This design was run with modified .lib files in place of the original ASAP7 PDK's. Gate delays, capacitances and power were changed (see the excerpt below), so these are not the results of the original ASAP7. The PDK's .lef, .gds and wire RC files are unchanged.

`src/rtl/spi_responder.sv`:
```
// SPI mode-0 responder: synchronised sck/cs/mosi, byte RX/TX FIFOs, sticky error flags.
// Optional feature macro: SPI_RESP_ECHO_EN (on TX underrun send last received byte instead of FILL_BYTE).
module spi_responder #(
    parameter int unsigned FIFO_DEPTH  = 8,
    parameter logic [7:0]  FILL_BYTE   = 8'hFF,
    parameter int unsigned SYNC_STAGES = 2
) (
    input  logic       clk,
    input  logic       Rst_n,
    input  logic       sck,
    input  logic       cs,
    input  logic       mosi,
    output logic       miso,
    output logic       miso_oe,
    input  logic       tx_wr,
    input  logic [7:0] tx_din,
    output logic       tx_full,
    output logic       tx_empty,
    input  logic       rx_rd,
    output logic [7:0] rx_dout,
    output logic       rx_avail,
    output logic       busy,
    output logic       frame_done,
    output logic       abort,
    output logic       rx_ovf,
    output logic       tx_udf,
    input  logic       clr_flags,
    output logic [1:0] dbg_state,
    output logic [2:0] dbg_bit_cnt
);
    localparam int unsigned AW = $clog2(FIFO_DEPTH);
    localparam logic [AW:0] PTR_ONE = 1;

    typedef enum logic [1:0] {IDLE = 2'd0, LOAD = 2'd1, SHIFT = 2'd2} state_t;

    logic [SYNC_STAGES-1:0] sck_sync_q, cs_sync_q, mosi_sync_q;
    logic sck_prev_q, cs_prev_q;
    logic sck_s, cs_s, mosi_s;
    logic sck_rise, sck_fall, cs_rise, cs_fall;

    // The cs chain resets low so a reset released while cs is already low cannot look like a fresh cs fall.
    always_ff @(posedge clk or negedge Rst_n) begin
        if (!Rst_n) begin
            sck_sync_q  <= '0;
            cs_sync_q   <= '0;
            mosi_sync_q <= '0;
            sck_prev_q  <= 1'b0;
            cs_prev_q   <= 1'b0;
        end else begin
            sck_sync_q  <= {sck_sync_q[SYNC_STAGES-2:0], sck};
            cs_sync_q   <= {cs_sync_q[SYNC_STAGES-2:0], cs};
            mosi_sync_q <= {mosi_sync_q[SYNC_STAGES-2:0], mosi};
            sck_prev_q  <= sck_s;
            cs_prev_q   <= cs_s;
        end
    end

    assign sck_s    = sck_sync_q[SYNC_STAGES-1];
    assign cs_s     = cs_sync_q[SYNC_STAGES-1];
    assign mosi_s   = mosi_sync_q[SYNC_STAGES-1];
    assign sck_rise = sck_s & ~sck_prev_q;
    assign sck_fall = ~sck_s & sck_prev_q;
    assign cs_rise  = cs_s & ~cs_prev_q;
    assign cs_fall  = ~cs_s & cs_prev_q;

    state_t      state_q;
    logic [7:0]  tx_sr_q, rx_sr_q;
    logic [2:0]  bit_cnt_q;
    logic        miso_oe_q, busy_q, frame_done_q, abort_q, rx_ovf_q, tx_udf_q;

    logic [7:0]  tx_mem_q [FIFO_DEPTH];
    logic [7:0]  rx_mem_q [FIFO_DEPTH];
    logic [AW:0] tx_wr_ptr_q, tx_rd_ptr_q, rx_wr_ptr_q, rx_rd_ptr_q;
    logic [AW:0] tx_cnt, rx_cnt;
    logic        rx_full;

    assign tx_cnt   = tx_wr_ptr_q - tx_rd_ptr_q;
    assign rx_cnt   = rx_wr_ptr_q - rx_rd_ptr_q;
    assign tx_full  = tx_cnt[AW];
    assign tx_empty = (tx_cnt == '0);
    assign rx_full  = rx_cnt[AW];
    assign rx_avail = (rx_cnt != '0);
    assign rx_dout  = rx_avail ? rx_mem_q[rx_rd_ptr_q[AW-1:0]] : 8'h00;

    logic       end_frame, shift_act, byte_done, tx_load, tx_pop, tx_push;
    logic       rx_pop, rx_push, rx_drop;
    logic [7:0] rx_byte, fill_byte, tx_next;

    // cs rise pre-empts any sck edge seen in the same cycle.
    assign end_frame = (state_q != IDLE) & cs_rise;
    assign shift_act = (state_q == SHIFT) & ~cs_rise;
    assign byte_done = shift_act & sck_rise & (bit_cnt_q == 3'd7);
    assign rx_byte   = {rx_sr_q[6:0], mosi_s};
    assign tx_load   = ((state_q == LOAD) & ~cs_rise) | (shift_act & sck_fall & (bit_cnt_q == 3'd0));
    assign tx_pop    = tx_load & ~tx_empty;
    assign tx_push   = tx_wr & (~tx_full | tx_pop);
    assign rx_pop    = rx_rd & rx_avail;
    assign rx_push   = byte_done & (~rx_full | rx_pop);
    assign rx_drop   = byte_done & rx_full & ~rx_pop;
    assign tx_next   = tx_empty ? fill_byte : tx_mem_q[tx_rd_ptr_q[AW-1:0]];

`ifdef SPI_RESP_ECHO_EN
    logic [7:0] last_rx_q;
    always_ff @(posedge clk or negedge Rst_n) begin
        if (!Rst_n)         last_rx_q <= FILL_BYTE;
        else if (byte_done) last_rx_q <= rx_byte;
    end
    assign fill_byte = last_rx_q;
`else
    assign fill_byte = FILL_BYTE;
`endif

    always_ff @(posedge clk or negedge Rst_n) begin
        if (!Rst_n) begin
            tx_wr_ptr_q <= '0;
            tx_rd_ptr_q <= '0;
            rx_wr_ptr_q <= '0;
            rx_rd_ptr_q <= '0;
        end else begin
            if (tx_push) tx_wr_ptr_q <= tx_wr_ptr_q + PTR_ONE;
            if (tx_pop)  tx_rd_ptr_q <= tx_rd_ptr_q + PTR_ONE;
            if (rx_push) rx_wr_ptr_q <= rx_wr_ptr_q + PTR_ONE;
            if (rx_pop)  rx_rd_ptr_q <= rx_rd_ptr_q + PTR_ONE;
        end
    end

    always_ff @(posedge clk) begin
        if (tx_push) tx_mem_q[tx_wr_ptr_q[AW-1:0]] <= tx_din;
        if (rx_push) rx_mem_q[rx_wr_ptr_q[AW-1:0]] <= rx_byte;
    end

    always_ff @(posedge clk or negedge Rst_n) begin
        if (!Rst_n) begin
            state_q      <= IDLE;
            tx_sr_q      <= 8'h00;
            rx_sr_q      <= 8'h00;
            bit_cnt_q    <= 3'd0;
            miso_oe_q    <= 1'b0;
            busy_q       <= 1'b0;
            frame_done_q <= 1'b0;
            abort_q      <= 1'b0;
            rx_ovf_q     <= 1'b0;
            tx_udf_q     <= 1'b0;
        end else begin
            frame_done_q <= 1'b0;
            abort_q      <= 1'b0;
            rx_ovf_q     <= rx_drop | (rx_ovf_q & ~clr_flags);
            tx_udf_q     <= (tx_load & tx_empty) | (tx_udf_q & ~clr_flags);
            if (end_frame) begin
                state_q      <= IDLE;
                miso_oe_q    <= 1'b0;
                busy_q       <= 1'b0;
                frame_done_q <= (bit_cnt_q == 3'd0);
                abort_q      <= (bit_cnt_q != 3'd0);
                bit_cnt_q    <= 3'd0;
                rx_sr_q      <= 8'h00;
            end else begin
                case (state_q)
                    IDLE: if (cs_fall) state_q <= LOAD;
                    LOAD: begin
                        tx_sr_q   <= tx_next;
                        miso_oe_q <= 1'b1;
                        busy_q    <= 1'b1;
                        state_q   <= SHIFT;
                    end
                    SHIFT: begin
                        if (sck_rise) begin
                            rx_sr_q   <= rx_byte;
                            bit_cnt_q <= bit_cnt_q + 3'd1;
                        end else if (sck_fall) begin
                            tx_sr_q <= tx_load ? tx_next : {tx_sr_q[6:0], 1'b0};
                        end
                    end
                    default: state_q <= IDLE;
                endcase
            end
        end
    end

    assign miso        = miso_oe_q & tx_sr_q[7];
    assign miso_oe     = miso_oe_q;
    assign busy        = busy_q;
    assign frame_done  = frame_done_q;
    assign abort       = abort_q;
    assign rx_ovf      = rx_ovf_q;
    assign tx_udf      = tx_udf_q;
    assign dbg_state   = state_q;
    assign dbg_bit_cnt = bit_cnt_q;
endmodule

```
`config.mk`:
```
export PLATFORM = asap7
export DESIGN_NAME = spi_responder
export DESIGN_NICKNAME = d
export VERILOG_FILES = /design/src/rtl/spi_responder.sv
export SDC_FILE = /design/constraint.sdc
export NUM_CORES = 1
export LEC_CHECK = 0
export BUFFER_PORTS_ARGS = -buffer_cell BUFx2_ASAP7_75t_R
export CORE_ASPECT_RATIO = 0.6
export CORE_UTILIZATION = 56
export CORNER = TC
export CTS_CLUSTER_SIZE = 12
export DETAILED_ROUTE_END_ITERATION = 12
export PLACE_DENSITY = 0.78
export SYNTH_ARGS = -nofsm -noshare
export SYNTH_HDL_FRONTEND = slang
export SYNTH_SLANG_ARGS = --single-unit
export TC_NLDM_LIB_FILES = /design/modified/asap7sc7p5t_AO_RVT_TT_nldm_211120.lib /design/modified/asap7sc7p5t_INVBUF_RVT_TT_nldm_220122.lib /design/modified/asap7sc7p5t_OA_RVT_TT_nldm_211120.lib /design/modified/asap7sc7p5t_SIMPLE_RVT_TT_nldm_211120.lib /design/modified/asap7sc7p5t_SEQ_RVT_TT_nldm_220123.lib
```
`constraint.sdc`:
```
# times in ps, capacitances in fF
create_clock -name clk -period 410 [get_ports clk]
set_clock_uncertainty 15 [all_clocks]
set_input_delay 82 -clock clk [delete_from_list [all_inputs] [get_ports clk]]
set_output_delay 82 -clock clk [all_outputs]
set_load 2 [all_outputs]
```
`asap7_excerpts/config.mk`:
```
# Excerpt of asap7/config.mk
# The design's config.mk overrides what is set with ?=.
export DONT_USE_CELLS          = *x1p*_ASAP7* *xp*_ASAP7*
export DONT_USE_CELLS          += SDF* ICG*
export IO_PLACER_H             ?= M4
export IO_PLACER_V             ?= M5
export MIN_ROUTING_LAYER       ?= M2
export MIN_CLK_ROUTING_LAYER   ?= M4
export MAX_ROUTING_LAYER       ?= M7
```
`asap7_excerpts/tech.lef`:
```
# Excerpt of asap7/lef/asap7_tech_1x_201209.lef
LAYER M1
  TYPE ROUTING ;
  DIRECTION VERTICAL ;
  PITCH 0.036 ;
  WIDTH 0.018 ;
END M1
LAYER M2
  TYPE ROUTING ;
  DIRECTION HORIZONTAL ;
  WIDTH 0.018 ;
  PITCH 0.045 0.036 ;
END M2
LAYER M3
  TYPE ROUTING ;
  DIRECTION VERTICAL ;
  PITCH 0.036 ;
  WIDTH 0.018 ;
END M3
LAYER M4
  TYPE ROUTING ;
  DIRECTION HORIZONTAL ;
  PITCH 0.048 ;
  WIDTH 0.024 ;
END M4
LAYER M5
  TYPE ROUTING ;
  DIRECTION VERTICAL ;
  PITCH 0.048 ;
  WIDTH 0.024 ;
END M5
LAYER M6
  TYPE ROUTING ;
  DIRECTION HORIZONTAL ;
  PITCH 0.064 ;
  WIDTH 0.032 ;
END M6
LAYER M7
  TYPE ROUTING ;
  DIRECTION VERTICAL ;
  PITCH 0.064 ;
  WIDTH 0.032 ;
  TYPE ROUTING ;
  DIRECTION VERTICAL ;
END M7
# Excerpt of asap7/lef/asap7sc7p5t_28_R_1x_220121a.lef
SITE asap7sc7p5t
  CLASS CORE ;
  SIZE 0.054 BY 0.270 ;
END asap7sc7p5t
```
`asap7_excerpts/setRC.tcl`:
```
# Excerpt of asap7/setRC.tcl
# kohm/um and fF/um, for estimates until the routed wires are extracted.
set_layer_rc -layer M2 -resistance 4.62311E-02 -capacitance 1.84542E-01
set_layer_rc -layer M3 -resistance 3.63251E-02 -capacitance 1.53955E-01
set_layer_rc -layer M4 -resistance 2.03083E-02 -capacitance 1.89434E-01
set_layer_rc -layer M5 -resistance 1.93005E-02 -capacitance 1.71593E-01
set_layer_rc -layer M6 -resistance 1.18619E-02 -capacitance 1.76146E-01
set_layer_rc -layer M7 -resistance 1.25311E-02 -capacitance 1.47030E-01
set_wire_rc -signal -resistance 3.23151E-02 -capacitance 1.73323E-01
set_wire_rc -clock -resistance 5.13971E-02 -capacitance 1.44549E-01
```
`asap7_excerpts/modified/cells.lib`:
```
/* modified .lib: these are not the original PDK's values */
/* An excerpt, not the whole library; the values are the modified ones that the flow read. It holds,
   for a selection of cell families, the type with the most instances after synthesis of the first
   run. Some cells of the worst setup path after layout of the first run are included. Delay tables
   are given for some arcs of that path, cut to the rows and columns near its slews and loads. Of an
   arc's conditions, only those that set its delay on the path are kept. Further tables are
   examples, with their first few index points only. All files have the units and conditions of the
   first. Other cells, attributes and tables are omitted. */
/* /design/modified/asap7sc7p5t_AO_RVT_TT_nldm_211120.lib (modified) */
library (asap7sc7p5t_AO_RVT_TT_nldm_211120) {
  delay_model : table_lookup;
  capacitive_load_unit (1,ff);
  leakage_power_unit : "1pW";
  time_unit : "1ps";
  voltage_unit : "1V";
  input_threshold_pct_fall : 50;
  input_threshold_pct_rise : 50;
  nom_voltage : 0.7;
  output_threshold_pct_fall : 50;
  output_threshold_pct_rise : 50;
  slew_lower_threshold_pct_fall : 10;
  slew_lower_threshold_pct_rise : 10;
  slew_upper_threshold_pct_fall : 90;
  slew_upper_threshold_pct_rise : 90;
  lu_table_template (delay_template_7x7_x1) {
    variable_1 : input_net_transition;
    variable_2 : total_output_net_capacitance;
  }
  cell (AOI21x1_ASAP7_75t_R) {
    area : 0.11664;
    leakage_power () {
      value : 143.464;
    }
    pin (Y) {
      direction : output;
      function : "(!A1 * !B) + (!A2 * !B)";
      timing () {
        related_pin : "A1";
        timing_sense : negative_unate;
        timing_type : combinational;
        cell_rise (delay_template_7x7_x1) {
          index_1 ("5, 10");
          index_2 ("0.36, 0.72, 1.44");
          values ( \
            "8.05951, 9.56674, 12.4629", \
            "9.28971, 10.7826, 13.6961" \
          );
        }
      }
    }
    pin (A1) {
      direction : input;
      capacitance : 1.47965;
      rise_capacitance : 1.46144;
      fall_capacitance : 1.47965;
    }
    pin (A2) {
      direction : input;
      capacitance : 1.28117;
      rise_capacitance : 1.28117;
      fall_capacitance : 1.28008;
    }
    pin (B) {
      direction : input;
      capacitance : 1.50871;
      rise_capacitance : 1.50871;
      fall_capacitance : 1.50609;
    }
  }
}
/* /design/modified/asap7sc7p5t_INVBUF_RVT_TT_nldm_220122.lib (modified) */
library (asap7sc7p5t_INVBUF_RVT_TT_nldm_211120) {
  lu_table_template (delay_template_7x7_x1) {
    variable_1 : input_net_transition;
    variable_2 : total_output_net_capacitance;
  }
  cell (BUFx2_ASAP7_75t_R) {
    area : 0.0729;
    leakage_power () {
      value : 242.838;
    }
    pin (Y) {
      direction : output;
      function : "A";
    }
    pin (A) {
      direction : input;
      capacitance : 0.715934;
      rise_capacitance : 0.715934;
      fall_capacitance : 0.715868;
    }
  }
  cell (BUFx6f_ASAP7_75t_R) {
    area : 0.1458;
    pin (Y) {
      direction : output;
      function : "A";
      timing () {
        related_pin : "A";
        timing_sense : positive_unate;
        timing_type : combinational;
        cell_rise (delay_template_7x7_x1) {
          index_1 ("20, 40, 80");
          index_2 ("11.52, 23.04, 46.08");
          values ( \
            "33.7576, 43.9201, 63.6873", \
            "40.2921, 50.5055, 70.315", \
            "49.2367, 59.4633, 79.3207" \
          );
        }
      }
    }
    pin (A) {
      direction : input;
      capacitance : 1.61185;
      rise_capacitance : 1.61026;
      fall_capacitance : 1.61185;
    }
  }
  cell (INVx1_ASAP7_75t_R) {
    area : 0.04374;
    leakage_power () {
      value : 68.0412;
    }
    pin (Y) {
      direction : output;
      function : "!A";
      timing () {
        related_pin : "A";
        timing_sense : negative_unate;
        timing_type : combinational;
        cell_rise (delay_template_7x7_x1) {
          index_1 ("5, 10, 20");
          index_2 ("0.72, 1.44, 2.88");
          values ( \
            "10.8442, 15.4508, 24.4535", \
            "13.658, 18.237, 27.1813", \
            "18.2013, 23.9717, 33.2284" \
          );
        }
      }
    }
    pin (A) {
      direction : input;
      capacitance : 0.886497;
      rise_capacitance : 0.886497;
      fall_capacitance : 0.886095;
    }
  }
}
/* /design/modified/asap7sc7p5t_OA_RVT_TT_nldm_211120.lib (modified) */
library (asap7sc7p5t_OA_RVT_TT_nldm_211120) {
  lu_table_template (delay_template_7x7_x1) {
    variable_1 : input_net_transition;
    variable_2 : total_output_net_capacitance;
  }
  power_lut_template (power_template_7x7_x1) {
    variable_1 : input_transition_time;
    variable_2 : total_output_net_capacitance;
  }
  cell (OA211x2_ASAP7_75t_R) {
    area : 0.11664;
    pin (Y) {
      direction : output;
      function : "(A1 * B * C) + (A2 * B * C)";
      timing () {
        related_pin : "C";
        timing_sense : positive_unate;
        timing_type : combinational;
        when : "(A1 * A2 * B)";
        cell_fall (delay_template_7x7_x1) {
          index_1 ("5, 10, 20, 40");
          index_2 ("1.44, 2.88, 5.76");
          values ( \
            "46.2572, 51.3259, 59.3946", \
            "48.3099, 53.408, 61.4581", \
            "52.63, 57.7226, 65.7354", \
            "62.2175, 67.3026, 75.3645" \
          );
        }
      }
    }
    pin (A1) {
      direction : input;
      capacitance : 0.58571;
      rise_capacitance : 0.579748;
      fall_capacitance : 0.58571;
    }
    pin (A2) {
      direction : input;
      capacitance : 0.62029;
      rise_capacitance : 0.619981;
      fall_capacitance : 0.62029;
    }
    pin (B) {
      direction : input;
      capacitance : 0.472574;
      rise_capacitance : 0.472574;
      fall_capacitance : 0.465059;
    }
    pin (C) {
      direction : input;
      capacitance : 0.485345;
      rise_capacitance : 0.485345;
      fall_capacitance : 0.475027;
    }
  }
  cell (OA21x2_ASAP7_75t_R) {
    area : 0.10206;
    leakage_power () {
      value : 286.293;
    }
    pin (Y) {
      direction : output;
      function : "(A1 * B) + (A2 * B)";
      internal_power () {
        related_pin : "B";
        when : "(!A1 * A2)";
        rise_power (power_template_7x7_x1) {
          index_1 ("5, 10");
          index_2 ("1.44, 2.88, 5.76");
          values ( \
            "0.168199, 0.176327, 0.184574", \
            "0.164614, 0.172497, 0.180954" \
          );
        }
      }
    }
    pin (A1) {
      direction : input;
      capacitance : 0.665621;
      rise_capacitance : 0.656574;
      fall_capacitance : 0.665621;
    }
    pin (A2) {
      direction : input;
      capacitance : 0.701869;
      rise_capacitance : 0.700709;
      fall_capacitance : 0.701869;
    }
    pin (B) {
      direction : input;
      capacitance : 0.687185;
      rise_capacitance : 0.687185;
      fall_capacitance : 0.678133;
    }
  }
}
/* /design/modified/asap7sc7p5t_SIMPLE_RVT_TT_nldm_211120.lib (modified) */
library (asap7sc7p5t_SIMPLE_RVT_TT_nldm_211120) {
  lu_table_template (delay_template_7x7_x1) {
    variable_1 : input_net_transition;
    variable_2 : total_output_net_capacitance;
  }
  power_lut_template (power_template_7x7_x1) {
    variable_1 : input_transition_time;
    variable_2 : total_output_net_capacitance;
  }
  cell (AND3x1_ASAP7_75t_R) {
    area : 0.08748;
    leakage_power () {
      value : 115.874;
    }
    pin (Y) {
      direction : output;
      function : "(A * B * C)";
      timing () {
        related_pin : "A";
        timing_sense : positive_unate;
        timing_type : combinational;
        cell_rise (delay_template_7x7_x1) {
          index_1 ("5, 10");
          index_2 ("0.72, 1.44, 2.88");
          values ( \
            "21.0271, 24.6582, 30.868", \
            "22.271, 25.9476, 32.0861" \
          );
        }
      }
    }
    pin (A) {
      direction : input;
      capacitance : 0.731296;
      rise_capacitance : 0.730486;
      fall_capacitance : 0.731296;
    }
    pin (B) {
      direction : input;
      capacitance : 0.685739;
      rise_capacitance : 0.685739;
      fall_capacitance : 0.670965;
    }
    pin (C) {
      direction : input;
      capacitance : 0.68484;
      rise_capacitance : 0.68484;
      fall_capacitance : 0.668703;
    }
  }
  cell (NAND2x1_ASAP7_75t_R) {
    area : 0.08748;
    leakage_power () {
      value : 117.694;
    }
    pin (Y) {
      direction : output;
      function : "(!A) + (!B)";
      timing () {
        related_pin : "B";
        timing_sense : negative_unate;
        timing_type : combinational;
        cell_fall (delay_template_7x7_x1) {
          index_1 ("10, 20, 40");
          index_2 ("0.72, 1.44");
          values ( \
            "7.49223, 9.45254", \
            "9.39854, 12.0601", \
            "11.8714, 15.5473" \
          );
        }
      }
      internal_power () {
        related_pin : "B";
        rise_power (power_template_7x7_x1) {
          index_1 ("5, 10, 20");
          index_2 ("0.72, 1.44, 2.88");
          values ( \
            "0.131849, 0.137093, 0.141341", \
            "0.126662, 0.130771, 0.135524", \
            "0.12153, 0.124657, 0.129393" \
          );
        }
      }
    }
    pin (A) {
      direction : input;
      capacitance : 1.30704;
      rise_capacitance : 1.30704;
      fall_capacitance : 1.25924;
    }
    pin (B) {
      direction : input;
      capacitance : 1.30724;
      rise_capacitance : 1.30527;
      fall_capacitance : 1.30724;
    }
  }
  cell (NOR2x1_ASAP7_75t_R) {
    area : 0.08748;
    leakage_power () {
      value : 143.61;
    }
    pin (Y) {
      direction : output;
      function : "(!A * !B)";
      timing () {
        related_pin : "A";
        timing_sense : negative_unate;
        timing_type : combinational;
        cell_rise (delay_template_7x7_x1) {
          index_1 ("5, 10, 20");
          index_2 ("0.72, 1.44, 2.88");
          values ( \
            "11.1104, 14.469, 21.0856", \
            "12.9104, 16.2955, 22.9465", \
            "15.7682, 19.535, 26.2217" \
          );
        }
      }
    }
    pin (A) {
      direction : input;
      capacitance : 1.06144;
      rise_capacitance : 1.02157;
      fall_capacitance : 1.06144;
    }
    pin (B) {
      direction : input;
      capacitance : 1.07821;
      rise_capacitance : 1.07821;
      fall_capacitance : 1.07559;
    }
  }
  cell (OR3x1_ASAP7_75t_R) {
    area : 0.08748;
    leakage_power () {
      value : 160.034;
    }
    pin (Y) {
      direction : output;
      function : "(A) + (B) + (C)";
      timing () {
        related_pin : "C";
        timing_sense : positive_unate;
        timing_type : combinational;
        cell_fall (delay_template_7x7_x1) {
          index_1 ("10, 20");
          index_2 ("0.72, 1.44");
          values ( \
            "28.4925, 32.0174", \
            "30.5392, 34.0592" \
          );
        }
      }
    }
    pin (A) {
      direction : input;
      capacitance : 0.585594;
      rise_capacitance : 0.585594;
      fall_capacitance : 0.583518;
    }
    pin (B) {
      direction : input;
      capacitance : 0.547531;
      rise_capacitance : 0.536326;
      fall_capacitance : 0.547531;
    }
    pin (C) {
      direction : input;
      capacitance : 0.547815;
      rise_capacitance : 0.535563;
      fall_capacitance : 0.547815;
    }
  }
  cell (TIEHIx1_ASAP7_75t_R) {
    area : 0.04374;
    leakage_power () {
      value : 0.859296;
    }
    pin (H) {
      direction : output;
      function : "1";
    }
  }
  cell (XNOR2x2_ASAP7_75t_R) {
    area : 0.16038;
    leakage_power () {
      value : 421.036;
    }
    pin (Y) {
      direction : output;
      function : "(A * B) + (!A * !B)";
      timing () {
        related_pin : "A";
        timing_sense : positive_unate;
        timing_type : combinational;
        when : "B";
        cell_rise (delay_template_7x7_x1) {
          index_1 ("5, 10");
          index_2 ("1.44, 2.88");
          values ( \
            "31.2817, 36.561", \
            "32.9311, 38.2096" \
          );
        }
      }
    }
    pin (A) {
      direction : input;
      capacitance : 1.36172;
      rise_capacitance : 1.35575;
      fall_capacitance : 1.36172;
    }
    pin (B) {
      direction : input;
      capacitance : 1.31649;
      rise_capacitance : 1.31649;
      fall_capacitance : 1.17008;
    }
  }
}
/* /design/modified/asap7sc7p5t_SEQ_RVT_TT_nldm_220123.lib (modified) */
library (asap7sc7p5t_SEQ_RVT_TT_nldm_220123) {
  lu_table_template (delay_template_7x7) {
    variable_1 : input_net_transition;
    variable_2 : total_output_net_capacitance;
  }
  power_lut_template (passive_power_template_7x1) {
    variable_1 : input_transition_time;
  }
  cell (DFFASRHQNx1_ASAP7_75t_R) {
    area : 0.37908;
    pin (QN) {
      direction : output;
      function : "IQN";
      timing () {
        related_pin : "CLK";
        timing_sense : non_unate;
        timing_type : rising_edge;
        cell_rise (delay_template_7x7) {
          index_1 ("20, 40, 80");
          index_2 ("1.44, 2.88");
          values ( \
            "70.8035, 80.608", \
            "77.2012, 87.0182", \
            "86.2891, 96.1061" \
          );
        }
      }
    }
    pin (CLK) {
      direction : input;
      capacitance : 0.560108;
      rise_capacitance : 0.560108;
      fall_capacitance : 0.557926;
    }
    pin (D) {
      direction : input;
      capacitance : 0.679632;
      rise_capacitance : 0.679632;
      fall_capacitance : 0.676094;
    }
    pin (RESETN) {
      direction : input;
      capacitance : 0.895146;
      rise_capacitance : 0.895146;
      fall_capacitance : 0.892162;
    }
    pin (SETN) {
      direction : input;
      capacitance : 1.30613;
      rise_capacitance : 1.30346;
      fall_capacitance : 1.30613;
    }
    ff (IQN,IQNN) {
      clear : "!SETN";
      clocked_on : "CLK";
      next_state : "!D";
      preset : "!RESETN";
    }
  }
  cell (DFFHQNx1_ASAP7_75t_R) {
    area : 0.2916;
    leakage_power () {
      value : 232.034;
    }
    pin (QN) {
      direction : output;
      function : "IQN";
    }
    pin (CLK) {
      direction : input;
      capacitance : 0.574431;
      rise_capacitance : 0.574105;
      fall_capacitance : 0.574431;
      internal_power () {
        when : "(!D * !QN)";
        fall_power (passive_power_template_7x1) {
          index_1 ("5, 10, 20");
          values ( \
            "0.682866, 0.678782, 0.671762" \
          );
        }
      }
    }
    pin (D) {
      direction : input;
      capacitance : 0.676175;
      rise_capacitance : 0.676175;
      fall_capacitance : 0.672404;
    }
    ff (IQN,IQNN) {
      clocked_on : "CLK";
      next_state : "!D";
    }
  }
}
```
The following results are with the modified .lib, not the original.
Word-level counts from Yosys, hierarchy flattened. Memories as Yosys holds them, arrays and structs flattened. Cells that the tools add are included.

Register bits: 49. Latch bits: 0. Bits in writable memories: 128. ROM bits: 0. Memories: 2.

Memory list: rx_mem_q (words 8, width 8, read ports 1, clocked after Yosys merged registers in 0, wr ports 1, line 72) `logic [7:0] rx_mem_q [FIFO_DEPTH];`; tx_mem_q (words 8, width 8, read ports 1, clocked after Yosys merged registers in 0, wr ports 1, line 71) `logic [7:0] tx_mem_q [FIFO_DEPTH];`.

Add/sub/neg operators: 7. Multipliers: 0. Div/mod/pow operators: 0. Order comparisons: 0. Equal/unequal tests: 7. Shift operators: 0. Muxes and demuxes: 23. Bitwise logic cells: 37. Reductions and logical operators: 13.

Operator list (count): $mux 8 (5); $and 1x1->1 (21); $mux 7 (3); $add 4x1->4 const B (4); $pmux 8 s2 (1); $not 1->1 (11); $reduce_bool 2->1 (5); $mux 3 (3); $mux 1 (8); $sub 4x4->4 (2); $ne 2x2->1 const B (3); $pmux 2 s3 (1); $or 1x1->1 (5); $logic_not 4->1 (1); $mux 2 (2); $reduce_and 2->1 (2); $reduce_and 4->1 (1); $reduce_bool 4->1 (1); $add 3x1->3 const B (1); $eq 3x3->1 const B (1); $logic_not 3->1 (1); $ne 3x3->1 const B (1); $reduce_bool 3->1 (1); $eq 2x1->1 const B (1); 2 further kinds (2).

Depth between registers and ports, before layout. Gate-level depths: netlist of the first run.

Depth after elaboration: 12. Depth in mapped cells: 9.

Least setup slack after synthesis of the first run. OpenSTA, ideal clock, no wires.

Kind: register -> output. From: register rx_rd_ptr_q[1]. To: output rx_dout[0]. Arrival: 341.5 ps. Data required time: 313.0 ps. Slack: -28.5 ps. Stages on the path, launching flop included: 6. Path buffers: 2. Cells stage by stage: DFFASRHQNx1 BUFx2 BUFx2 OA211x2 OR3x1 OA211x2.

Longest elaborated chain between the ends: 3. Elaborated cells between the ends (all ways): 4. Classes of those cells: add/sub: 1; mux: 1; reduce/logical: 1; memory: 1.

RTL lines: start: declaration (line 73) `logic [AW:0] tx_wr_ptr_q, tx_rd_ptr_q, rx_wr_ptr_q, rx_rd_ptr_q;`; start signal: assignment (line 123) `if (rx_pop) rx_rd_ptr_q <= rx_rd_ptr_q + PTR_ONE;`; $sub 4x4->4 (line 78) `assign rx_cnt = rx_wr_ptr_q - rx_rd_ptr_q;`; $reduce_bool 4->1 (line 82) `assign rx_avail = (rx_cnt != '0);`; $mux 8 * (line 83) `assign rx_dout = rx_avail ? rx_mem_q[rx_rd_ptr_q[AW-1:0]] : 8'h00;`; end: declaration (line 20) `output logic [7:0] rx_dout,`.

Mark *: on every way between the ends. The rest lies on a longest branch, timed or not.

Worst setup path in the final report of the first run.
From: register rx_rd_ptr_q[1]. To: output rx_dout[1].

Same word-level chain as after synthesis.

Cells and area after synthesis of the first run, for the excerpt's cell types.
Cells by type: INVx1 (count 131, area 5.730 µm²); DFFHQNx1 (count 128, area 37.325 µm²); OA21x2 (count 123, area 12.553 µm²); NAND2x1 (count 112, area 9.798 µm²); OR3x1 (count 81, area 7.086 µm²); OA211x2 (count 74, area 8.631 µm²); DFFASRHQNx1 (count 49, area 18.575 µm²); BUFx2 (count 41, area 2.989 µm²); AOI21x1 (count 38, area 4.432 µm²); AND3x1 (count 26, area 2.274 µm²); NOR2x1 (count 19, area 1.662 µm²); XNOR2x2 (count 15, area 2.406 µm²); BUFx6f (count 15, area 2.187 µm²); TIEHIx1 (count 1, area 0.044 µm²); other types (33) (count 120, area 14.449 µm²); all cells (count 973, area 130.141 µm²).

Slew, load and delay along the final worst setup path of the first run. Extracted parasitics: loads include the wires, and delays are computed at the effective capacitance, not at the whole load.

Kind: register -> output. Launch clock arrival: 128.2 ps.

Arcs: DFFASRHQNx1 (timing arc CLK -> QN, edges rise -> rise, wire delay to the input 0.0 ps, input transition 25.7 ps, fanout 1, output load 1.65 fF, arc delay 74.0 ps); BUFx6f (timing arc A -> Y, edges rise -> rise, wire delay to the input 0.1 ps, input transition 32.6 ps, fanout 8, output load 15.37 fF, arc delay 40.3 ps); BUFx24 (timing arc A -> Y, edges rise -> rise, wire delay to the input 1.6 ps, input transition 37.0 ps, fanout 14, output load 21.27 fF, arc delay 44.9 ps); NAND2x1 (timing arc B -> Y, edges rise -> fall, wire delay to the input 4.6 ps, input transition 28.3 ps, fanout 1, output load 0.80 fF, arc delay 10.7 ps); OA211x2 (timing arc B -> Y, edges fall -> fall, wire delay to the input 0.1 ps, input transition 12.3 ps, fanout 1, output load 0.71 fF, arc delay 44.4 ps); OR3x1 (timing arc C -> Y, edges fall -> fall, wire delay to the input 0.1 ps, input transition 16.1 ps, fanout 1, output load 0.55 fF, arc delay 28.9 ps); OA211x2 (timing arc C -> Y, edges fall -> fall, wire delay to the input 0.0 ps, input transition 10.6 ps, fanout 1, output load 0.90 fF, arc delay 46.6 ps); BUFx3 (timing arc A -> Y, edges fall -> fall, wire delay to the input 0.1 ps, input transition 16.8 ps, fanout 1, output load 2.28 fF, arc delay 28.2 ps).

Arrival: 453.3 ps. Data required time: 313.0 ps. Slack: -140.3 ps.

The following results are with the modified .lib, not the original.
==> results of run 1 <==
==> logic make-up after synthesis <==
group / count (synthesis)
AOI/OAI and AO/OA: 291
xor gates and xnor gates: 21
buffers and inverters: 199
DFF: 177
other: 1
and+or+nand+nor: 284
==> routing by layer <==
| layer | vias up | GRT usage, % | share of wire, % | wire length, um |
|---|---|---|---|---|
| M3 | 832 | 19.4 | 40 | 1230 |
| M5 | 4 | 2.12 | 1.5 | 45 |
| M2 | 5371 | 35.1 | 41 | 1250 |
| M6 | 0 | 0 | 0.20 | 6 |
| M1 | 3593 | - | - | - |
| M4 | 59 | 4.74 | 18 | 544 |
| M7 | - | 0 | 0 | 0 |
==> registers in the layout, indices dropped and copies added, names as in the netlist, 3 cells and up <==
name	flops
rx_mem_q	64
tx_sr_q	8
rx_rd_ptr_q	4
tx_mem_q	64
rx_sr_q	7
tx_rd_ptr_q	4
dbg_bit_cnt	3
rx_wr_ptr_q	4
tx_wr_ptr_q	4
==> worst paths after layout <==
path | start | end | depth (start not counted)
setup reg to reg | dbg_state[0] | tx_mem_q[1][5] | 8
setup / recovery | rx_rd_ptr_q[1] | rx_dout[1] | 7
hold reg to reg | cs_sync_q[0] | cs_sync_q[1] | 1
max in group asynchronous | Rst_n | dbg_state[1] | 4
min in group clk | clr_flags | rx_ovf | 4
hold / removal | Rst_n | rx_sr_q[5] | 4
==> layout make-up <==
cell class,instances,share of cell area (%)
multi-input cells,598,40.3
flip-flops and latches,177,35.8
repair buffers,179,13.0
inverters,136,4.00
clock buffers,22,2.87
well taps,86,1.61
tie cells,49,1.37
clock inverters,10,0.980
==> cells in the mapped netlist, types with 3 or more instances <==
| master | count |
|---|---|
| INVx1_ASAP7_75t_R | 131 |
| DFFHQNx1_ASAP7_75t_R | 128 |
| OA21x2_ASAP7_75t_R | 123 |
| NAND2x1_ASAP7_75t_R | 112 |
| OR3x1_ASAP7_75t_R | 81 |
| OA211x2_ASAP7_75t_R | 74 |
| DFFASRHQNx1_ASAP7_75t_R | 49 |
| BUFx2_ASAP7_75t_R | 41 |
| AOI21x1_ASAP7_75t_R | 38 |
| AO21x1_ASAP7_75t_R | 31 |
| AND3x1_ASAP7_75t_R | 26 |
| NOR2x1_ASAP7_75t_R | 19 |
| AND2x2_ASAP7_75t_R | 16 |
| BUFx6f_ASAP7_75t_R | 15 |
| XNOR2x2_ASAP7_75t_R | 15 |
| NOR2x2_ASAP7_75t_R | 9 |
| OAI21x1_ASAP7_75t_R | 7 |
| BUFx3_ASAP7_75t_R | 5 |
| OR5x1_ASAP7_75t_R | 5 |
| AO221x1_ASAP7_75t_R | 4 |
| AOI221x1_ASAP7_75t_R | 4 |
| AND4x2_ASAP7_75t_R | 3 |
| XNOR2x1_ASAP7_75t_R | 3 |
| XOR2x2_ASAP7_75t_R | 3 |
==> power by group through the flow <==
stage	combinational (mW)	sequential (mW)	clock, mW
6_report	1.67	1.02	0.454
3_3_place_gp	1.25	1.05	0
5_1_grt	1.71	1.02	0.471
3_5_place_dp	1.26	1.05	0
2_1_floorplan	1.09	1.00	0
4_1_cts	1.61	1.01	0.453
==> metrics by stage <==
| stage | power [mW] | std cells | util (%) | setup WS, ps | setup TNS, ps |
|---|---|---|---|---|---|
| global route | 3.21 | 1257 | 68.6 | -155 | -3562 |
| CTS | 3.08 | 1243 | 67.8 | -140 | -2158 |
| floorplan | 2.09 | 1021 | - | -12.2 | -549 |
| detailed placement | 2.31 | 1161 | 61.5 | -32.5 | -2120 |
| global placement | 2.30 | 1161 | 61.5 | -30.1 | -1751 |
| finish | 3.14 | 1257 | 68.6 | -140 | -2720 |
==> worst max-delay path, cell delays in order, from the launching register on <==
cell and delay [ps]:
DFFASRHQNx1_ASAP7_75t_R 74, BUFx6f_ASAP7_75t_R 40, BUFx24_ASAP7_75t_R 45, NAND2x1_ASAP7_75t_R 11, OA211x2_ASAP7_75t_R 44, OR3x1_ASAP7_75t_R 29, OA211x2_ASAP7_75t_R 47, BUFx3_ASAP7_75t_R 28
==> repair_timing <==
| action | CTS | global route |
|---|---|---|
| endpoints found under the setup margin | 130 | 141 |
| pin swaps | 50 | 12 |
| resized for setup | 61 | 26 |
| gates cloned | 14 | 1 |
| setup buffers | 19 | 6 |
| hold buffers | 18 | 7 |
| endpoints found under the hold margin | 39 | 13 |
==> flow_metrics.env, run 1 <==
export IMPL_status="complete, but fails checks"
export IMPL_failed_checks="negative setup slack"
export IMPL_setup_slack_ps=-140
export IMPL_critPathKind="flop to output port"
export IMPL_synth_compound_gate_area_share_pct=24.8
export IMPL_comb_power_share_pct=53.1
export IMPL_die_y_um=13.8
export IMPL_worst_r2r_setup_slack_ps=-25
export IMPL_synth_sequential_area_ratio_pct=43.0
export IMPL_drt_first_iter_violations=311
export IMPL_grt_first_pass_wirelength_mm=4.59
export IMPL_number_of_antenna_violating_nets_in_the_routed_design=0
export IMPL_synth_adder_area_share_pct=0
export IMPL_wirelength_mm=3.07
export IMPL_cts_htree_levels=4
export IMPL_wl_per_cell_um=2.44
export IMPL_ys_types=47
export IMPL_port_buffers=38
export IMPL_sequentialPowerShare_pct=32.4
export IMPL_multiInputGateArea_um2=63.0
export IMPL_regArea_um2=55.9
export IMPL_design_core_area_um2=228
export IMPL_clock_sinks=177
export IMPL_clk_insertion_delay_late_ps=131
export IMPL_power_leakage_nw=203
export IMPL_avgViaCountPerCell=7.84
export IMPL_via_count_of_the_first_global_routing_pass=8183
export IMPL_layout_drive_gt1_share_pct=41.9
export IMPL_postSynth_asyncResetShare_pct=27.7
export IMPL_globalRouteOverflowTotal=0
export IMPL_ys_warn_count=1
export IMPL_yosys_area_top_type_share_pct=28.7
export IMPL_grt_total_usage_pct=12.4
export IMPL_cts_inserted_buffers=17
export IMPL_avgSynthCellArea_um2=0.134
export IMPL_layout_cells_most_common_list="DFFHQNx1_ASAP7_75t_R (128), OA21x2_ASAP7_75t_R (123), INVx1_ASAP7_75t_R (122), NAND2x1_ASAP7_75t_R (112), OR3x1_ASAP7_75t_R (81)"
export IMPL_power_ir_vdd_worst_uv=8000
export IMPL_grt_max_degree=28
export IMPL_switching_power_summed_over_all_nets_mw=1.24
export IMPL_combinational_family_with_the_most_area_after_synthesis="compound AO/OA/AOI/OAI gates"
export IMPL_predominant_post_synthesis_flop_cell="DFFHQNx1_ASAP7_75t_R"
export IMPL_max_freq_mhz=1820
export IMPL_place_area_um2=140
export IMPL_path_clk_slew_ps=28
export IMPL_cellInternalPower_mw=1.90
export IMPL_top_fanout_value_on_the_critical_path=14
export IMPL_cts_root_buf="BUFx4_ASAP7_75t_R"
export IMPL_maximum_clock_insertion_buffer_count=2
export IMPL_maxCapViolations=0
export IMPL_fp_dieArea_um2=299
export IMPL_finalNetCount=1174
export IMPL_power_share_clock_pct=14.5
export IMPL_grt_setup_unrepaired="true"
export IMPL_report_final_setup_viol=104
export IMPL_synth_ff_latch_count=177
export IMPL_drtPass1Iterations=4
export IMPL_timing_worst_slew_pin_value_ps=139
export IMPL_power_density_mw_per_mm2=20100
export IMPL_postLayoutCellArea_um2=156
export IMPL_antenna_diode_count=0
export IMPL_die_w_um=21.7
export IMPL_ios=39
export IMPL_switching_share_pct=39.5
export IMPL_worst_ep_required_time_ps=313
export IMPL_synthSimpleGateAreaFrac_pct=20.3
export IMPL_worst_ep_arrival_time_ps=453
export IMPL_mostFrequentLayoutCell="DFFHQNx1_ASAP7_75t_R"
export IMPL_route_detailed_drc=0
export IMPL_vias=9859
export IMPL_hpwlAfterDp_mm=2.03
export IMPL_cts_tree="built"
export IMPL_synthCells=973
export IMPL_final_fill_count=1115
export IMPL_max_slew_margin_pct=56.6
export IMPL_rows=43
export IMPL_final_hold_viol_count=0
export IMPL_timing_critical_path_from_type="flop"
export IMPL_synth_top_cells_by_area="DFFHQNx1_ASAP7_75t_R (29%), DFFASRHQNx1_ASAP7_75t_R (14%), OA21x2_ASAP7_75t_R (9.6%)"
export IMPL_timing_final_max_slew_violations=0
export IMPL_critPathCaptureType="output port"
export IMPL_post_route_period_util_pct=134
export IMPL_yosys_area_top_type="DFFHQNx1_ASAP7_75t_R"
export IMPL_floorplan_initialDensity_pct=57.2
export IMPL_finalCriticalPeriod_ps=550
export IMPL_synth_xor_xnor_area_share_pct=2.62
export IMPL_syn_cell_area_um2=130
export IMPL_finalWeightedCongestion=0.594
export IMPL_kind_of_path_behind_the_tightest_hold_check="input port to asynchronous set/reset pin"
export IMPL_timing_hold_ws_ps=4.65
export IMPL_syn2layout_area_growth_pct=20.0
No activity file was read; power rests on OpenSTA's default activity.
==> run 2: changes to the inputs <==
==> constraint.sdc (replaced) <==
# times in ps, capacitances in fF
create_clock -name clk -period 410 [get_ports clk]
set_clock_uncertainty 15 [all_clocks]
set_input_delay 20.5 -clock clk [delete_from_list [all_inputs] [get_ports clk]]
set_output_delay 20.5 -clock clk [all_outputs]
set_load 2 [all_outputs]
The following results are with the modified .lib, not the original.
==> run 2 against run 1 <==
The flow still finishes with violations (negative setup slack). Clock power barely moved. Worst hold slack improved by 1.6 ps. Register-to-register slack got worse by 41 ps. Global-route usage barely moved. Highest routed layer unchanged. Cell count rose by 4.1%. Design area rose by 2.3%.
==> flow_metrics.env, run 2 (synthesis gave the netlist of run 1 again) <==
export IMPL_status="complete, but fails checks"
export IMPL_failed_checks="negative setup slack"
export IMPL_antenna_diode_count=0
export IMPL_grt_total_usage_pct=12.3
export IMPL_layout_cells_most_common_list="DFFHQNx1_ASAP7_75t_R (128), INVx1_ASAP7_75t_R (123), OA21x2_ASAP7_75t_R (123), NAND2x1_ASAP7_75t_R (111), BUFx2_ASAP7_75t_R (91)"
export IMPL_max_slew_margin_pct=57.6
export IMPL_top_layer_used="M6"
export IMPL_setup_slack_ps=-91.6
export IMPL_m4_wl_post_dr_um=647
export IMPL_syn2layout_area_growth_pct=22.8
export IMPL_clock_sinks=177
export IMPL_via_count_of_the_first_global_routing_pass=8603
export IMPL_ios=39
export IMPL_drt_first_iter_violations=313
export IMPL_wl_per_cell_um=2.44
export IMPL_maximum_clock_insertion_buffer_count=2
export IMPL_cts_root_buf="BUFx4_ASAP7_75t_R"
export IMPL_vias=10300
export IMPL_rows=43
export IMPL_hold_path_cell_count=6
export IMPL_grt_setup_unrepaired="true"
export IMPL_path_clk_slew_ps=28
export IMPL_route_detailed_drc=0
export IMPL_max_freq_mhz=1990
export IMPL_final_fill_count=1030
export IMPL_placed_cells=1169
export IMPL_power_ir_vdd_worst_uv=7650
export IMPL_timing_worst_slew_pin_value_ps=136
export IMPL_wl_m2_mm=1.19
export IMPL_maxCapViolations=0
export IMPL_top_fanout_value_on_the_critical_path=4
export IMPL_post_route_period_util_pct=122
export IMPL_drtPass1Iterations=4
export IMPL_report_final_setup_viol=147
export IMPL_r2r_cells=10
export IMPL_postLayoutCellArea_um2=160
export IMPL_avgViaCountPerCell=7.85
export IMPL_power_density_mw_per_mm2=19800
export IMPL_finalCriticalPeriod_ps=502
export IMPL_die_w_um=21.7
export IMPL_design_core_area_um2=228
export IMPL_finalNetCount=1226
export IMPL_dr_wl_m3_mm=1.30
export IMPL_pre_cts_slack_ps=-17.1
export IMPL_worst_ep_arrival_time_ps=466
export IMPL_wirelength_mm=3.20
export IMPL_cts_htree_levels=4
export IMPL_critPathKind="flop to output port"
export IMPL_layout_drive_gt1_share_pct=44.1
export IMPL_place_area_um2=140
export IMPL_number_of_antenna_violating_nets_in_the_routed_design=0
export IMPL_post_layout_nonfiller_instances=1309
export IMPL_floorplan_initialDensity_pct=57.2
export IMPL_multiInputGateArea_um2=63.5
export IMPL_mostFrequentLayoutCell="DFFHQNx1_ASAP7_75t_R"
export IMPL_worst_r2r_setup_slack_ps=-67
export IMPL_timing_critical_path_from_type="flop"
export IMPL_worst_ep_required_time_ps=375
export IMPL_whs_endpoint="tx_mem_q[1][7]"
export IMPL_globalRouteOverflowTotal=0
export IMPL_final_hold_viol_count=0
export IMPL_power_leakage_nw=210
export IMPL_worst_hold_startpoint="tx_din[7]"
export IMPL_crit_start="rx_rd_ptr_q[1]"
export IMPL_timing_final_max_slew_violations=0
export IMPL_finalWeightedCongestion=0.586
export IMPL_kind_of_path_behind_the_tightest_hold_check="input port to flop"
export IMPL_cts_tree="built"
export IMPL_critPathCaptureType="output port"
export IMPL_clk_insertion_delay_late_ps=130
export IMPL_die_y_um=13.8
export IMPL_hpwlAfterDp_mm=2.00
export IMPL_grt_max_degree=48
export IMPL_cts_inserted_buffers=17
export IMPL_grt_first_pass_wirelength_mm=4.67
export IMPL_reg2reg_to="rx_mem_q[4][3]"
export IMPL_worst_r2r_startpoint="rx_rd_ptr_q[1]"
export IMPL_regArea_um2=55.9
export IMPL_port_buffers=38
export IMPL_fp_dieArea_um2=299
[run 2: timing repair]
item | in CTS | in global routing
setup endpoints to repair | 81 | 155
setup buffers | 22 | 12
hold buffers | 61 | 1
gates resized for setup | 50 | 50
pin swaps | 29 | 64
cloned | 10 | 8
hold endpoints to repair | 125 | 1
[run 2: power by group]
part / total (mW) / leakage, nW / switching [mW] / internal [mW]
clock: 0.455 / 13.3 / 0.252 / 0.202
sequential: 1.01 / 37.2 / 0.126 / 0.880
combinational: 1.70 / 160 / 0.883 / 0.817
[run 2: routing by layer]
metal / GRT usage (%) / vias up
M2: 33.9 / 5510
M1: - / 3714
M7: 0 / -
M6: 0 / 0
M4: 5.22 / 70
M5: 2.12 / 4
M3: 20.0 / 981
[run 2: worst max-delay path, cell delays in order (launching register included)]
cell and delay, ps:
DFFASRHQNx1_ASAP7_75t_R 85, BUFx3_ASAP7_75t_R 39, BUFx3_ASAP7_75t_R 25, XOR2x2_ASAP7_75t_R 41
OR5x1_ASAP7_75t_R 61, OA211x2_ASAP7_75t_R 57, BUFx3_ASAP7_75t_R 28
[run 2: worst max-delay path by stage]
stage	endpoint	cells after the start
2_1_floorplan	tx_mem_q[0][0]	8
4_1_cts	rx_dout[6]	7
6_report	rx_dout[1]	6
3_5_place_dp	tx_mem_q[2][2]	7
5_1_grt	rx_dout[4]	6
3_3_place_gp	tx_mem_q[2][2]	7
[run 2: stage by stage]
stage	total power [mW]	TNS [ps]	util (%)	hold WS (ps)
floorplan	2.09	-549	-	-18.8
global placement	2.31	-435	61.6	14.4
detailed placement	2.32	-586	61.6	14.4
CTS	2.99	-3144	68.7	0.842
global route	3.24	-6845	70.2	1.10
finish	3.16	-5493	70.2	6.26
[run 2: final cells by class]
type / instances / area share [%]
multi-input combinational: 603 / 39.7
sequential: 177 / 35.0
timing repair buffer: 226 / 14.7
inverter: 136 / 3.89
clock buffer: 22 / 2.80
tap: 86 / 1.57
tie: 49 / 1.34
clock inverter: 10 / 0.949
==> run 3: changes to the inputs <==
- CORE_UTILIZATION: 56 -> 67
- PLACE_DENSITY: 0.78 -> 0.88
- clock period: 410 -> 610 ps (I/O delays scaled with it)
The following results are with the modified .lib, not the original.
==> run 3 against run 2 <==
The run now ends clean. Cell count is 9.4% lower. First-iteration DRC count up 12%. Worst setup slack gained 120 ps. Die area is 15% lower. Routed wire length is 15% lower. Sequential power fell by 30%. Worst hold slack got worse by 0.75 ps. Combinational power is 54% lower. Sequential share of layout area is 4.2 points higher. Via count down 9.5%. Critical endpoint is now rx_dout[2].
==> flow_metrics.env, run 3 (synthesis gave the netlist of run 1 again) <==
export IMPL_status="complete, no violations"
export IMPL_clk_insertion_delay_late_ps=129
export IMPL_top_fanout_value_on_the_critical_path=42
export IMPL_vias=9304
export IMPL_report_final_setup_viol=0
export IMPL_number_of_antenna_violating_nets_in_the_routed_design=0
export IMPL_grt_max_degree=45
export IMPL_mostFrequentLayoutCell="INVx1_ASAP7_75t_R"
export IMPL_cp_common_cell="OA211x2_ASAP7_75t_R"
export IMPL_setup_slack_ps=25.7
export IMPL_drt_first_iter_violations=351
export IMPL_maxCapViolations=0
export IMPL_crit_slowest_cell="BUFx3_ASAP7_75t_R"
export IMPL_design_core_area_um2=189
export IMPL_crit_path_cell_trace="BUFx3 > NAND2x1 > OA211x2 > OR3x1 > OA211x2 > BUFx2"
export IMPL_grt_setup_unrepaired="false"
export IMPL_timing_worst_slew_pin_value_ps=196
export IMPL_ios=39
export IMPL_kind_of_path_behind_the_tightest_hold_check="input port to flop"
export IMPL_post_layout_total_power_mw=1.79
export IMPL_hpwlAfterDp_mm=1.90
export IMPL_cts_tree="built"
export IMPL_grt_first_pass_wirelength_mm=4.27
export IMPL_port_buffers=38
export IMPL_maximum_clock_insertion_buffer_count=2
export IMPL_wl_per_cell_um=2.30
export IMPL_post_route_period_util_pct=95.8
export IMPL_worst_ep_arrival_time_ps=539
export IMPL_finalWeightedCongestion=0.604
export IMPL_globalRouteOverflowTotal=0
export IMPL_wirelength_mm=2.73
export IMPL_cts_htree_levels=4
export IMPL_power_leakage_nw=162
export IMPL_critPathKind="flop to output port"
export IMPL_layout_drive_gt1_share_pct=37.2
export IMPL_rows=39
export IMPL_maximum_single_stage_delay_on_the_critical_path_ps=108
export IMPL_path_clk_slew_ps=24
export IMPL_timing_critical_path_from_type="flop"
export IMPL_syn2layout_area_growth_pct=9.66
export IMPL_route_detailed_drc=0
export IMPL_finalCriticalPeriod_ps=584
export IMPL_timing_hold_ws_ps=5.52
export IMPL_pre_cts_slack_ps=109
export IMPL_cpLargestDelayFamily="buffers and inverters"
export IMPL_die_y_um=12.8
export IMPL_power_ir_vdd_worst_uv=4440
export IMPL_fp_dieArea_um2=256
export IMPL_worst_path_buf_inv=2
export IMPL_final_hold_viol_count=0
export IMPL_via_count_of_the_first_global_routing_pass=8138
export IMPL_critPathCaptureType="output port"
export IMPL_layout_cells_most_common_list="INVx1_ASAP7_75t_R (131), DFFHQNx1_ASAP7_75t_R (128), OA21x2_ASAP7_75t_R (123), NAND2x1_ASAP7_75t_R (112), BUFx2_ASAP7_75t_R (104)"
export IMPL_cts_root_buf="BUFx4_ASAP7_75t_R"
export IMPL_drtPass1Iterations=4
export IMPL_max_freq_mhz=1710
export IMPL_max_slew_margin_pct=38.7
export IMPL_totalNegativeSetupSlack_ps=0
export IMPL_grt_total_usage_pct=13.2
export IMPL_cts_inserted_buffers=17
export IMPL_finalNetCount=1111
export IMPL_worst_ep_required_time_ps=565
export IMPL_die_w_um=20.0
export IMPL_floorplan_initialDensity_pct=68.9
export IMPL_antenna_diode_count=0
export IMPL_avgViaCountPerCell=7.84
export IMPL_power_density_mw_per_mm2=12500
export IMPL_timing_final_max_slew_violations=0
export IMPL_clock_sinks=177
run 3: cell type report:
type | instances | area, um^2
Timing Repair Buffer | 118 | 8.89
Tap cell | 78 | 2.27
Sequential cell | 177 | 55.9
Multi-Input combinational cell | 596 | 62.2
Tie cell | 49 | 2.14
Clock buffer | 23 | 4.45
Inverter | 136 | 6.09
Fill cell | 889 | 46.1
Clock inverter | 9 | 0.758
run 3: final timing paths:
check	from	endpoint	slack [ps]	cells after the start
worst max-delay path	rx_rd_ptr_q[1]	rx_dout[2]	26	6
max in group asynchronous	Rst_n	dbg_bit_cnt[0]	514	6
worst min-delay path	tx_wr	tx_wr_ptr_q[1]	6	5
worst min register to register	sck_sync_q[0]	sck_sync_q[1]	43	1
min in group asynchronous	Rst_n	rx_ovf	14	6
worst max register to register	tx_wr_ptr_q[2]	tx_mem_q[4][0]	96	7
run 3: report_power, final:
group	switching, mW	leakage, nW	internal (mW)
logic	0.452	112	0.329
registers	0.119	37.2	0.592
clock network	0.161	12.8	0.133
total	0.731	162	1.05
run 3: worst register-to-register path: cells and delay by family, from the launching register on:
family,cells,stage delay [ps]
compound gates,2,83
buf+inv,2,155
flops,1,100
simple gates,3,154
run 3: per-stage QoR:
stage / std cells / instance area (um^2) / utilization (%)
floorplan: 1021 / 132 / -
global placement: 1086 / 132 / 70.2
detailed placement: 1086 / 132 / 70.2
CTS: 1184 / 143 / 75.5
global route: 1186 / 143 / 75.6
finish: 1186 / 143 / 75.6
run 3: routing by layer:
metal / part of all wire [%] / vias to the layer above / global-route usage, % / wire, um
M1: - / 3462 / - / -
M2: 38 / 4903 / 35.0 / 1030
M3: 40 / 873 / 21.3 / 1090
M4: 21 / 66 / 7.04 / 567
M5: 1.5 / 0 / 2.02 / 42
M6: 0 / 0 / 0 / 0
M7: 0 / - / 0 / 0
run 3: repair_timing:
item                                   4_1_cts  5_1_grt
hold buffers                                64        0
endpoints found under the hold margin       96        0
setup buffers                                2        2
resized for setup                            0        0
setup endpoints to repair                    7        7
